`src/rtl/banco_fifos_pkg.sv`:
```
// Shared widths and constants for the banco_fifos queue bank.
// Defaults match the arbiter-side integration: 4 queues of 7 bytes each.
// capacity() gives the usable depth of a queue; one pointer slot stays unused.
package banco_fifos_pkg;

  localparam int QUEUE_QUANTITY_DEF = 4;
  localparam int DATA_BITS_DEF      = 8;
  localparam int BUF_WIDTH_DEF      = 3;
  localparam int ALMOST_FULL_DEF    = 6;

  // Usable words per queue for a given pointer width.
  function automatic int capacity(input int buf_width);
    return (1 << buf_width) - 1;
  endfunction

endpackage

```
`src/rtl/banco_fifos_fifo_cola.sv`:
```
// One queue of the bank: storage, pointers, occupancy, status and sticky error flags.
// Latency: read word is mem[rptr] combinationally; the top registers it on a valid pop.
// Backpressure: push is dropped when full unless popped the same cycle; pops on empty are flagged.
module fifo_cola
  import banco_fifos_pkg::*;
#(
  parameter int DATA_BITS   = DATA_BITS_DEF,
  parameter int BUF_WIDTH   = BUF_WIDTH_DEF,
  parameter int ALMOST_FULL = ALMOST_FULL_DEF
) (
  input  logic                 clk,
  input  logic                 rst,
  input  logic                 enb,
  input  logic                 push,
  input  logic [DATA_BITS-1:0] din,
  input  logic                 pop_hit,
  output logic [DATA_BITS-1:0] rd_dat,
  output logic                 rd_vld,
  output logic                 empty,
  output logic                 full,
  output logic                 almost_full,
  output logic [BUF_WIDTH-1:0] count,
  output logic                 err_overflow,
  output logic                 err_underflow
);

  localparam int DEPTH = 1 << BUF_WIDTH;
  localparam logic [BUF_WIDTH-1:0] CAP = BUF_WIDTH'(capacity(BUF_WIDTH));

  logic [DATA_BITS-1:0] mem [DEPTH];
  logic [BUF_WIDTH-1:0] wptr;
  logic [BUF_WIDTH-1:0] rptr;
  logic                 wr;
  logic                 rd;

  // A full queue still accepts a push when the same cycle pops it.
  assign wr          = push & (~full | pop_hit);
  assign rd          = pop_hit & ~empty;
  assign empty       = (count == '0);
  assign full        = (count == CAP);
  assign almost_full = (int'(count) >= ALMOST_FULL);
  assign rd_dat      = mem[rptr];
  assign rd_vld      = rd;

  // Pointers, occupancy and sticky error flags.
  always_ff @(posedge clk or negedge rst) begin
    if (!rst) begin
      wptr          <= '0;
      rptr          <= '0;
      count         <= '0;
      err_overflow  <= 1'b0;
      err_underflow <= 1'b0;
    end else if (enb) begin
      if (wr) wptr <= wptr + 1'b1;
      if (rd) rptr <= rptr + 1'b1;
      if (wr && !rd)      count <= count + 1'b1;
      else if (!wr && rd) count <= count - 1'b1;
      if (push && full && !pop_hit) err_overflow  <= 1'b1;
      if (pop_hit && empty)         err_underflow <= 1'b1;
    end
  end

  // Storage is not reset; stale contents are unreachable once pointers clear.
  always_ff @(posedge clk) begin
    if (enb && wr) mem[wptr] <= din;
  end

endmodule

```
`src/rtl/banco_fifos.sv`:
```
// Bank of independent queues feeding the round-robin arbiter, popped by its selector.
// Latency: a pop in cycle N presents the word on data_out with data_out_vld in cycle N+1.
// Backpressure: per-queue full/almost_full status; overflowing pushes dropped and flagged.
module banco_fifos
  import banco_fifos_pkg::*;
#(
  parameter int QUEUE_QUANTITY = QUEUE_QUANTITY_DEF,
  parameter int DATA_BITS      = DATA_BITS_DEF,
  parameter int BUF_WIDTH      = BUF_WIDTH_DEF,
  parameter int ALMOST_FULL    = ALMOST_FULL_DEF,
  parameter int SEL_W          = $clog2(QUEUE_QUANTITY)
) (
  input  logic                                clk,
  input  logic                                rst,
  input  logic                                enb,
  input  logic [QUEUE_QUANTITY-1:0]           push,
  input  logic [QUEUE_QUANTITY*DATA_BITS-1:0] data_in,
  input  logic                                pop,
  input  logic [SEL_W-1:0]                    pop_sel,
  output logic [DATA_BITS-1:0]                data_out,
  output logic                                data_out_vld,
  output logic [QUEUE_QUANTITY-1:0]           buf_empty,
  output logic [QUEUE_QUANTITY-1:0]           buf_full,
  output logic [QUEUE_QUANTITY-1:0]           almost_full,
  output logic [QUEUE_QUANTITY*BUF_WIDTH-1:0] fifo_counter,
  output logic [QUEUE_QUANTITY-1:0]           err_overflow,
  output logic [QUEUE_QUANTITY-1:0]           err_underflow
);

  logic [QUEUE_QUANTITY-1:0] pop_hit;
  logic [QUEUE_QUANTITY-1:0] rd_vld;
  logic [DATA_BITS-1:0]      rd_dat [QUEUE_QUANTITY];

  for (genvar i = 0; i < QUEUE_QUANTITY; i++) begin : g_cola
    assign pop_hit[i] = pop && (pop_sel == SEL_W'(i));

    fifo_cola #(
      .DATA_BITS  (DATA_BITS),
      .BUF_WIDTH  (BUF_WIDTH),
      .ALMOST_FULL(ALMOST_FULL)
    ) u_cola (
      .clk          (clk),
      .rst          (rst),
      .enb          (enb),
      .push         (push[i]),
      .din          (data_in[i*DATA_BITS +: DATA_BITS]),
      .pop_hit      (pop_hit[i]),
      .rd_dat       (rd_dat[i]),
      .rd_vld       (rd_vld[i]),
      .empty        (buf_empty[i]),
      .full         (buf_full[i]),
      .almost_full  (almost_full[i]),
      .count        (fifo_counter[i*BUF_WIDTH +: BUF_WIDTH]),
      .err_overflow (err_overflow[i]),
      .err_underflow(err_underflow[i])
    );
  end

  // Register the selected queue's head word; data_out holds when nothing valid was popped.
  always_ff @(posedge clk or negedge rst) begin
    if (!rst) begin
      data_out     <= '0;
      data_out_vld <= 1'b0;
    end else if (enb) begin
      data_out_vld <= |rd_vld;
      if (|rd_vld) data_out <= rd_dat[pop_sel];
    end
  end

endmodule

```
`config.mk`:
```
export PLATFORM = asap7
export DESIGN_NAME = banco_fifos
export DESIGN_NICKNAME = d
export VERILOG_FILES = /design/src/rtl/banco_fifos_pkg.sv /design/src/rtl/banco_fifos_fifo_cola.sv /design/src/rtl/banco_fifos.sv
export SDC_FILE = /design/constraint.sdc
export NUM_CORES = 1
export LEC_CHECK = 0
export ABC_AREA = 0
export BUFFER_PORTS_ARGS = -buffer_cell BUFx2_ASAP7_75t_R
export CAP_MARGIN = 20
export CORE_ASPECT_RATIO = 1.25
export CORE_MARGIN = 1.2
export CORE_UTILIZATION = 30
export CORNER = WC
export DETAILED_ROUTE_END_ITERATION = 10
export GPL_TIMING_DRIVEN = 0
export PLACE_DENSITY_LB_ADDON = 0.3
export SLEW_MARGIN = 20
export SYNTH_ARGS = -nofsm -noshare
export SYNTH_HDL_FRONTEND = slang
export SYNTH_HIERARCHICAL = 1
export SYNTH_MINIMUM_KEEP_SIZE = 0
export SYNTH_SLANG_ARGS = --single-unit
```
`constraint.sdc`:
```
# times in ps, capacitances in fF
create_clock -name clk -period 520 [get_ports clk]
set_input_delay 52 -clock clk [delete_from_list [all_inputs] [get_ports clk]]
set_output_delay 52 -clock clk [all_outputs]
set_load 0.5 [all_outputs]
```
==> results of run 1 <==
[layer usage]
metal	track usage (%)	vias to the layer above	wire length, um
M7	0	-	0
M6	0	0	0
M5	1.015	0	84
M4	1.234	78	329
M3	14.74	626	2672
M2	15.04	8429	2027
M1	-	6142	-
[where the power goes]
group	switching, mW	total [mW]	internal (mW)
clock network	0.199	0.442	0.242
registers	0.172	1.17	0.992
logic	0.530	1.21	0.674
total	0.901	2.81	1.91
[path summary, 6_finish.rpt]
kind	startpoint	endpoint	slack (ps)	cells past startpoint
worst max-delay path	g_cola[1].u_cola/rptr[0]	data_out[6]	32	9
worst min register to register	g_cola[0].u_cola/err_underflow	g_cola[0].u_cola/err_underflow	98	2
min in group asynchronous	rst	g_cola[1].u_cola/count[0]	24	5
max in group asynchronous	rst	g_cola[0].u_cola/err_overflow	429	5
worst max register to register	g_cola[1].u_cola/rptr[0]	data_out[6]	32	9
worst min-delay path	data_in[1]	g_cola[0].u_cola/mem[1][1]	6	3
[logic make-up (layout without fill, tap and decap cells)]
group	Yosys count	after routing	share of synthesized area, %
buffers and inverters	299	481	9.078
DFF	309	309	41.11
and+or+nand+nor	566	566	23.89
other	5	53	0.09489
AOI/OAI and AO/OA	529	529	24.44
xor gates and xnor gates	20	20	1.392
[critical path: stages, from the launching register on]
cell,delay [ps]
DFFASRHQNx1,81
BUFx2,59
BUFx2,72
NAND2x1,20
OA211x2,60
OR3x1,51
OA21x2,31
AND2x2,30
AO211x2,39
AO31x2,29
[cells in the mapped netlist]
cell type / count / share of area, %
AO21x2: 57 / 2.5
OR3x1: 40 / 1.5
DFFHQNx1: 256 / 32
BUFx3: 18 / 0.68
BUFx12f: 1 / 0.11
DFFASRHQNx1: 53 / 8.7
NOR2x1: 284 / 11
BUFx6f: 46 / 2.9
AO32x1: 4 / 0.20
AND2x2: 28 / 1.1
AOI221x1: 4 / 0.35
OA211x2: 100 / 5.1
OR2x2: 36 / 1.4
BUFx2: 62 / 2.0
OA21x2: 32 / 1.4
BUFx4f: 4 / 0.20
OR4x1: 9 / 0.40
AOI21x1: 16 / 0.81
INVx4: 1 / 0.038
NAND2x1: 96 / 3.6
OAI21x1: 32 / 1.6
TIEHIx1: 5 / 0.095
AO211x2: 16 / 1.6
AO21x1: 256 / 9.7
AO222x2: 4 / 0.30
XNOR2x2: 20 / 1.4
INVx1: 167 / 3.2
AO31x2: 8 / 0.81
AND5x2: 24 / 3.0
AND3x1: 28 / 1.1
AND2x4: 5 / 0.32
AND4x1: 16 / 0.71
[state kept, by name (all words and copies together), names as in the netlist]
signal	count
g_cola.u_cola/mem	256
g_cola.u_cola/count	12
g_cola.u_cola/rptr	12
g_cola.u_cola/wptr	12
data_out	8
g_cola.u_cola/err_overflow	4
g_cola.u_cola/err_underflow	4
data_out_vld	1
[through the flow]
step	area, um2	power [mW]
detailed placement	245.7	2.384
floorplan	232.6	2.209
global placement	245.1	2.373
finish	258.4	2.812
global route	258.4	2.914
CTS	258.2	2.827
[cells in the final DEF (no fill, tap or decap), types with 18 or more instances in the layout]
master	Yosys	layout
BUFx3	18	18
XNOR2x2	20	20
AND5x2	24	24
AO21x1	256	256
OR3x1	40	40
INVx1	167	168
OR2x2	36	36
TIEHIx1	5	53
BUFx16f	0	19
AND2x2	28	28
NAND2x1	96	96
AND3x1	28	28
BUFx2	62	207
BUFx6f	46	46
OAI21x1	32	32
DFFASRHQNx1	53	53
DFFHQNx1	256	256
NOR2x1	284	284
OA21x2	32	32
OA211x2	100	100
AO21x2	57	57
[layout make-up]
type / count / area, um2
Timing Repair Buffer: 146 / 11.11
Fill cell: 3454 / 502.8
Sequential cell: 309 / 94.74
Clock inverter: 6 / 0.4374
Multi-Input combinational cell: 1115 / 114.6
Buffer: 131 / 13.53
Tie cell: 53 / 2.318
Tap cell: 228 / 6.648
Clock buffer: 30 / 7.640
Inverter: 168 / 7.392
==> run summary, run 1 <==
In the final design database the tool counted 1986 nets. The tools report the relative slew slack as 35.82%. Post-CTS repair changed the size of 0 cells. The initial utilization of the core area, before any placement, comes to 30.28%. The clock tree root buffer cell is BUFx8. The full die area was 907.9 um2; the average detailed-routed wire length per instance was 2.339 um. In this run the post-CTS setup repair buffer count came out at 0. The tools report the total grt overflow as 0. STA classifies the critical path startpoint as a register. The flip-flop and latch count after synthesis is 309, and the number of unique standard cell types used by synthesis is 32.

The fraction of the core area covered by cells at the end of the flow was 33.95%. For the final database, setup skew stands at 12.19 ps. Synthesis produced a netlist whose cell count is 1728. 0 antenna diodes ended up in the layout.

Timing analysis after detailed placement gives a worst setup slack of -34.35 ps. In this run the cell area of the synthesized design comes to 230.5 um2. The clock net in this run drives a total of 309 sinks.

Data on the critical path arrives at its endpoint at 602 ps. The tools report the number of buffers added by the clock tree synthesis step as 20. The flow ran to the end, and the final reports show no timing, DRC or antenna violations.

The routed layout has 15280 vias. For this block, the routed nets add up to 5113 um of wire. Across the VDD grid, the largest voltage drop is 3084 uV.

The mean instance size in the synthesized netlist works out to 0.1334 um2. The DRC violations left is 0. Classification of the worst-slack hold path: input port to register. The tightest hold path in the finished design has a slack of 5.681 ps.

The number of standard-cell rows in the floorplan is 114, and the final number of max-transition violations is 0. In this run the count of I/O pins placed on the die edge is 83. For the detailed router's first-iteration violation count, the log shows 315.

Max-capacitance violation count: 0. During placement, the flow inserted port buffers numbering 81. The number of hold buffers added after CTS was 60. Once detail routing completed, the nets flagged for antenna violations numbered 0. Setup violations remaining at the end of the flow were counted as 0. The clock reaches the later pin of the worst-skew pair after 130 ps. The worst setup path is captured at a register. For the number of H-tree levels, the log shows 1. The post-route fraction of the period consumed by the critical path was 93.78%; the layout overhead on the synthesized area was 12.12%. The worst setup path is of the register to register kind. The number of global-route vias before repair was 14250; the die extent in y was 33.39 um. The instance count after placement with tap cells included is 2087, and the biggest fanout along the worst timing path is 10.

TritonCTS built the clock tree. For the total number of yosys warnings, the log shows 36. The proportion of synthesized chip area in sequential cells came out at 41.11%. The required time of the worst setup path came out at 635 ps. In the final layout, the share of cells above drive strength 1 is 32.84%. The die is 27.19 um wide.

The post-layout minimum cycle time is 487.7 ps, and the leakage power is 2938 nW. For the global-route usage over all layers, the log shows 6.655%. The peak clock frequency supported by timing is 2051 MHz. The first-pass iteration count of the detailed router is 4.

Dividing the detail-routed via count by the number of cells gives 6.988. The HPWL after detailed placement is 3842 um. Setup repair after global routing left no endpoint under its margin. The core area is 761.3 um2, and the global placement routability congestion is 0.5582.

For the least setup slack across all paths after layout, the log shows 32.33 ps. The buffer levels on the longest clock path came out at 3. Entering global routing, the biggest net connects 30 pins. Once layout is complete, the cells apart from fillers number 2186. The clock transition at the registers of the reported paths is 22 ps, and the setup TNS is 0 ps. Number of failing hold endpoints at the final stage: 0. In this run the power density over the cells is 10880 nW/um2. The slew at the pin closest to its max-slew limit is 205.4 ps. The first global-routing pass estimated 7772 um of wire.
(Power assumes the default switching activity.)
==> inputs of run 2 (changes only) <==
- BUFFER_PORTS_ARGS: -buffer_cell BUFx2_ASAP7_75t_R -> not set
- DONT_BUFFER_PORTS: not set -> 1
==> run 2 against run 1 <==
  * Non-clock buffer count shrank 3
  * Routed wire length rose by 5.0%
  * Worst hold slack worse by 0.17 ps
  * Largest power group unchanged
  * Die area stayed put
==> run summary, run 2 (synthesis gave the netlist of run 1 again) <==
The run finished with clean final reports. Final number of max-transition violations: 0 (unchanged). The worst clock skew came out at 14.52 ps (+2.333 ps). The overall via count from detail_route was 15440 (+1.1%).

The via-per-instance ratio was 7.075 (+1.2%); the non-filler instance count after layout was 2183 (-0.14%). The clock tree root buffer cell is BUFx8. Number of cell instances on the worst register-to-register path: 8 (-1).

The port buffer count was 0 (-100%); the pin count of the biggest net entering global routing was 54 (+80%). Sort of element at the start of the critical path: a register. The critical path depth in cells works out to 8 (-1). The tools report the CTS sink count as 309 (unchanged). The I/O pin total came out at 83 (unchanged). The relative slew slack is 47.23% (+11 points). The number of cells traversed by the worst hold path is 3 (unchanged), and the post-layout minimum cycle time is 500.6 ps (+12.95 ps). The number of antenna diodes was 0 (unchanged). The logs give 3795 um (-1.2%) for the HPWL reported at the end of detailed placement and 1998 MHz (-2.6%) for the peak clock frequency supported by timing.

The instance count after placement with tap cells included came out at 2004 (-4.0%). The number of nets in the layout is 1983 (-0.15%), and the flip-flop count of the largest register, all copies and words added is 256 (unchanged). The max-capacitance violation count was 0 (unchanged); the number of buffers added by the clock tree synthesis step was 20 (unchanged).

TritonCTS built the clock tree. The slew at the pin closest to its max-slew limit was 168.9 ps (-36.51 ps); the number of failing hold endpoints at the final stage was 0 (unchanged). The worst hold path belongs to the class input port to register. The tools report the clock latency reported for the late side of the worst-skew pair as 131 ps (+2 ps).

Compared with the post-synthesis result, the final layout area differs by 12.42%. For the setup TNS, the log shows 0 ps (unchanged). The effective utilization at floorplan is 30.28% (unchanged).

The number of global-route vias before repair was 14360 (+0.81%). Number of standard-cell rows in the floorplan: 114 (unchanged). Setup repair after global routing left no endpoint under its margin.

The tools report the buffer count from post-CTS setup fixing as 0 (unchanged). Number of H-tree levels: 1 (unchanged). The total grt overflow is 0 (unchanged), and the die width is 27.19 um (unchanged). The worst path buffer plus inverter count is 3 (+1), and the peak supply drop is 3002 uV (-2.7%).

Register name with the most flops: g_cola.u_cola/mem. The first-pass GRT wire length is 8062 um (+3.7%). The layout cell share with drive strength beyond 1 is 32.79% (-0.052 points). For the final count of negative-setup-slack endpoints, the log shows 0 (unchanged). The commonest non-fill, non-tap cell in the layout is NOR2x1.

The run gives 0 (unchanged) as the remaining number of nets flagged by the antenna check after routing. Clock transition at the registers of the reported paths: 24 ps (+2 ps). STA classifies the critical path endpoint as a register. The core area was 761.3 um2 (unchanged); the biggest fanout along the worst timing path was 10 (unchanged).

The run gives 326 (+3.5%) as the detailed router's first-iteration violation count. Type of the setup path with the least slack: register to register. The power density normalized to cell area was 11140 nW/um2 (+2.4%). In this design, the largest share of critical-path delay is due to buffers and inverters. The slowest library cell on the worst path is DFFASRHQNx1.

The tools report the full die area as 907.9 um2 (unchanged). The most common cell type on the critical path was BUFx2. The first-pass iteration count of the detailed router was 4 (unchanged); the arrival time at the worst endpoint was 591 ps (-12 ps). The die extent in y is 33.39 um (unchanged). The buffer levels on the longest clock path is 3 (unchanged), and the final wirelength is 5369 um (+5.0%). The signal on the critical path passes through BUFx2, BUFx2, BUFx2, AO21x1, OA21x2, AND2x2, AO211x2, AO31x2. The peak per-stage delay on the critical path was 83 ps (about the same); the global-route usage over all layers was 6.976% (+0.32 points). The global placement routability congestion is 0.5529 (-0.95%), and the average detailed-routed wire length per instance is 2.459 um (+5.2%). For the required time of the worst setup path, the log shows 610 ps (-25 ps). Post-route fraction of the period consumed by the critical path: 96.27% (+2.5 points). The DRC violations left was 0 (unchanged); the leakage power was 2938 nW (about the same).

In the layout the commonest cells are 284 x NOR2x1, 256 x AO21x1, 256 x DFFHQNx1.
==> run 2: metal layers <==
metal | track usage [%] | up-vias | wire length [um]
M1 | - | 6136 | -
M2 | 15.61 | 8659 | 2132
M3 | 15.33 | 579 | 2782
M4 | 1.539 | 70 | 348
M5 | 1.151 | 0 | 107
M6 | 0 | 0 | 0
M7 | 0 | - | 0
==> run 2: power breakdown <==
group / switching, mW / internal (mW) / leakage [nW]
clock network: 0.206 / 0.284 / 198
logic: 0.538 / 0.690 / 1760
registers: 0.174 / 0.992 / 984
total: 0.918 / 1.97 / 2940
==> run 2: per-stage QoR <==
stage          utilization (%)  cell area, um2  hold WS, ps  worst slack (ps)  power [mW]
2_1_floorplan                -           232.6        23.75             31.17       2.209
3_3_place_gp             31.43           239.2        28.41            -29.46       2.354
3_5_place_dp             31.43           239.2        28.52            -32.28       2.362
4_1_cts                  34.03           259.0       0.4208             19.79       2.900
5_1_grt                  34.04           259.1       0.1353             10.30       2.989
6_report                 34.04           259.1        5.512             19.38       2.886
==> run 2: worst min-delay path, delay by kind of cell <==
| kind | cells | cell delay [ps] |
|---|---|---|
| compound gates | 1 | 38 |
| buf+inv | 2 | 65 |
==> run 2: path summary, 6_finish.rpt <==
kind	slack [ps]	to	startpoint
min in group asynchronous	10	g_cola[1].u_cola/rptr[0]	rst
max reg2reg	19	data_out[5]	g_cola[3].u_cola/rptr[0]
max in group asynchronous	452	g_cola[3].u_cola/count[1]	rst
max	19	data_out[5]	g_cola[3].u_cola/rptr[0]
min reg2reg	101	g_cola[0].u_cola/err_underflow	g_cola[0].u_cola/err_underflow
min	6	g_cola[1].u_cola/mem[7][7]	data_in[15]
==> run 2: layout make-up <==
cell class / instances / area, um2
Tap cell: 228 / 6.648
Fill cell: 3525 / 502.2
Inverter: 168 / 7.392
Timing Repair Buffer: 143 / 10.63
Sequential cell: 309 / 94.74
Clock buffer: 30 / 8.719
Buffer: 131 / 13.53
Multi-Input combinational cell: 1115 / 114.6
Clock inverter: 6 / 0.5249
Tie cell: 53 / 2.318
==> run 2: what timing repair did <==
item,CTS,global route
hold buffers,142,1
hold endpoints to repair,341,3
setup endpoints to repair,0,0
==> inputs of run 3 (changes only) <==
- REMOVE_ABC_BUFFERS: not set -> 1
==> run 3 against run 2 <==
  * The run now ends with hold timing unresolved
  * Critical path depth up 2
  * Register-to-register slack worse by 5 ps
  * Routed wire length down 8.4%
  * Clock-buffer cell count up 1
  * Worst hold slack worse by 47 ps
  * Die area unchanged
  * Utilization down 1.1 points
  * Sequential share of layout area up 1.2 points
  * Cell count down 3.7%
  * Via count down 4.0%
==> run summary, run 3 (synthesis gave the netlist of run 1 again) <==
Clock transition at the registers of the reported paths: 24 ps (about the same). The port buffer count came out at 0 (unchanged). For the peak clock frequency supported by timing, the log shows 1977 MHz (-1.0%). The tools report the sequential cell fraction of total power as 42.3% (+1.9 points). The full die area is 907.9 um2 (unchanged), and the number of global-route vias before repair is 13680 (-4.7%).

The power density normalized to cell area was 11290 nW/um2 (+1.4%). The logs give 3354 um (-12%) for the HPWL reported at the end of detailed placement and 1.935 mW (-1.5%) for the internal power consumption. The layout overhead on the synthesized area is 8.812%. Clock tree synthesis selected as its root buffer the cell BUFx8. The slack of the worst reg-to-reg path is 14 ps (-5 ps). The run gives 15.4% (-1.6 points) as the clock share of power. For the clock latency reported for the late side of the worst-skew pair, the log shows 131 ps (about the same). The commonest non-fill, non-tap cell in the layout is NOR2x1. In the layout the commonest cells are 284 x NOR2x1, 256 x AO21x1, 256 x DFFHQNx1. The run gives 83 (unchanged) as the I/O pin total.

For the least setup slack across all paths after layout, the log shows 14.14 ps (-5.241 ps). The buffer levels on the longest clock path was 3 (unchanged). The final reports fail on hold timing. The leakage power is 2605 nW (-11%). The logs give 0 (unchanged) for the DRC violations left and 1903 (-4.0%) for the number of nets in the layout. The post-layout minimum cycle time is 505.9 ps (+5.241 ps), and the number of failing hold endpoints at the final stage is 8 (+8). The run finished, with violations left.

The die extent in y was 33.39 um (unchanged). The run gives 0.5246 (-5.1%) as the global placement routability congestion. The logs give 3472 (-1.5%) for the layout filler cell count and 0 (unchanged) for the remaining number of nets flagged by the antenna check after routing.

For the relative slew slack, the log shows 35.56% (-12 points). STA classifies the critical path startpoint as a register. The worst setup path is captured at a register. The max-capacitance violation count is 0 (unchanged).

The required time of the worst setup path is 612 ps (+2 ps). TritonCTS built the clock tree. The arrival time at the worst endpoint was 597 ps (+7 ps); the detailed-routed wire length on M3 was 2554 um (-8.2%).

For the total grt overflow, the log shows 0 (unchanged). The run gives 894.2 uW (-2.6%) as the switching power summed over all nets. The final count of negative-setup-slack endpoints was 0 (unchanged). For the number of antenna diodes, the log shows 0 (unchanged).

The post-layout instance area was 250.8 um2 (-3.2%); the biggest fanout along the worst timing path was 11 (+1). The run gives 30.28% (unchanged) as the effective utilization at floorplan. The pre-CTS setup slack was -90.82 ps (-58.54 ps). The tools report the post-placement cell area as 230.7 um2 (-3.5%). The tools report the number of H-tree levels as 1 (unchanged). For the final number of max-transition violations, the log shows 0 (unchanged). The layout cell share with drive strength beyond 1 works out to 30.52% (-2.3 points). The first-pass iteration count of the detailed router was 6 (+2); the core area was 761.3 um2 (unchanged). The flip-flop count of the largest register, all copies and words added works out to 256 (unchanged).

The run gives -41.13 ps (-46.64 ps) as the worst-case hold slack. The CTS sink count is 309 (unchanged). The type of the setup path with the least slack was register to register.

For the final wirelength, the log shows 4920 um (-8.4%). The slew at the pin closest to its max-slew limit is 206.2 ps (+37.34 ps), and the worst clock skew is 13.02 ps (-1.500 ps). The average detailed-routed wire length per instance was 2.341 um (-4.8%). The register name with the most flops is g_cola.u_cola/mem. The classification of the worst-slack hold path is input port to register. The M2 wire length came out at 1974 um (-7.4%). The number of standard-cell rows in the floorplan is 114 (unchanged).

The via-per-instance ratio is 7.053 (-0.30%), and the proportion of power drawn by combinational gates is 42.2% (-0.4 points). The logs give 14830 (-4.0%) for the overall via count from detail_route and 272 um (-22%) for the routed wire length on M4. For the global-route usage over all layers, the log shows 6.344% (-0.63 points).

Setup repair after global routing left no endpoint under its margin. The post-route fraction of the period consumed by the critical path was 97.28% (+1.0 points); the detailed router's first-iteration violation count was 287 (-12%). The first-pass GRT wire length was 7418 um (-8.0%). The tools report the number of buffers added by the clock tree synthesis step as 19 (-5.0%). The peak supply drop came out at 2719 uV (-9.4%). The switching part of the total was 31.57% (-0.23 points).

The pin count of the biggest net entering global routing is 54 (unchanged). Die width: 27.19 um (unchanged).
## run 3: changes by cell type in the layout (fill, tap and decap cells not counted), moves of 5 or more
cell	delta
AND4x1	-7
AND4x2	+7
BUFx2	-50
BUFx3	-11
BUFx4f	+17
BUFx6f	-31
INVx1	-5
## run 3: cell type report
class | count | area (um2) | area share, %
Clock buffer | 31 | 7.582 | 3.023
Clock inverter | 3 | 0.8165 | 0.3256
Inverter | 168 | 7.494 | 2.988
Multi-Input combinational cell | 1115 | 114.7 | 45.74
Sequential cell | 309 | 94.74 | 37.78
Tap cell | 228 | 6.648 | 2.651
Tie cell | 53 | 2.318 | 0.9244
Timing Repair Buffer | 195 | 16.49 | 6.575
## run 3: metal layers
metal | part of all wire, % | track usage, %
M2 | 40 | 14.27
M3 | 52 | 14.02
M4 | 5.5 | 1.026
M5 | 2.4 | 1.247
M6 | 0 | 0
M7 | 0 | 0
## run 3: path summary, 6_finish.rpt
check | from | end | cells after the start
hold reg to reg | data_out[2] | data_out[2] | 2
max in group asynchronous | rst | g_cola[3].u_cola/wptr[1] | 5
hold / removal | pop_sel[1] | data_out[0] | 2
setup / recovery | g_cola[3].u_cola/rptr[0] | data_out[0] | 10
min in group asynchronous | rst | g_cola[1].u_cola/err_underflow | 5
setup reg to reg | g_cola[3].u_cola/rptr[0] | data_out[0] | 10
## run 3: timing repair
item                                    in CTS  in global routing
endpoints found under the setup margin      16                 26
hold buffers                               144                  3
setup buffers                                4                  3
hold endpoints to repair                   339                 13
## run 3: power by group through the flow
| stage | registers, mW | logic [mW] | clock network, mW |
|---|---|---|---|
| after floorplan | 1.26 | 0.904 | 0 |
| after global placement | 1.30 | 1.00 | 0 |
| after detailed placement | 1.22 | 1.14 | 0 |
| after CTS | 1.20 | 1.20 | 0.447 |
| after global routing | 1.22 | 1.26 | 0.463 |
| final | 1.20 | 1.20 | 0.438 |
## run 3: critical path, stage by stage (launching register included)
cell         delay [ps]
DFFASRHQNx1         102
BUFx6f               42
BUFx4f               36
BUFx3                39
INVx2                35
OA211x2              47
AO21x1               28
OA21x2               35
AND2x2               31
AO211x2              36
AO31x2               32
## run 3: stage by stage
step | utilization, % | total power, mW | TNS (ps) | std cells
floorplan | - | 2.163 | -1194 | 1645
global placement | 29.65 | 2.303 | -8551 | 1873
detailed placement | 30.31 | 2.366 | -6649 | 1914
CTS | 32.87 | 2.851 | 0 | 2096
global route | 32.94 | 2.939 | 0 | 2102
finish | 32.94 | 2.832 | 0 | 2102
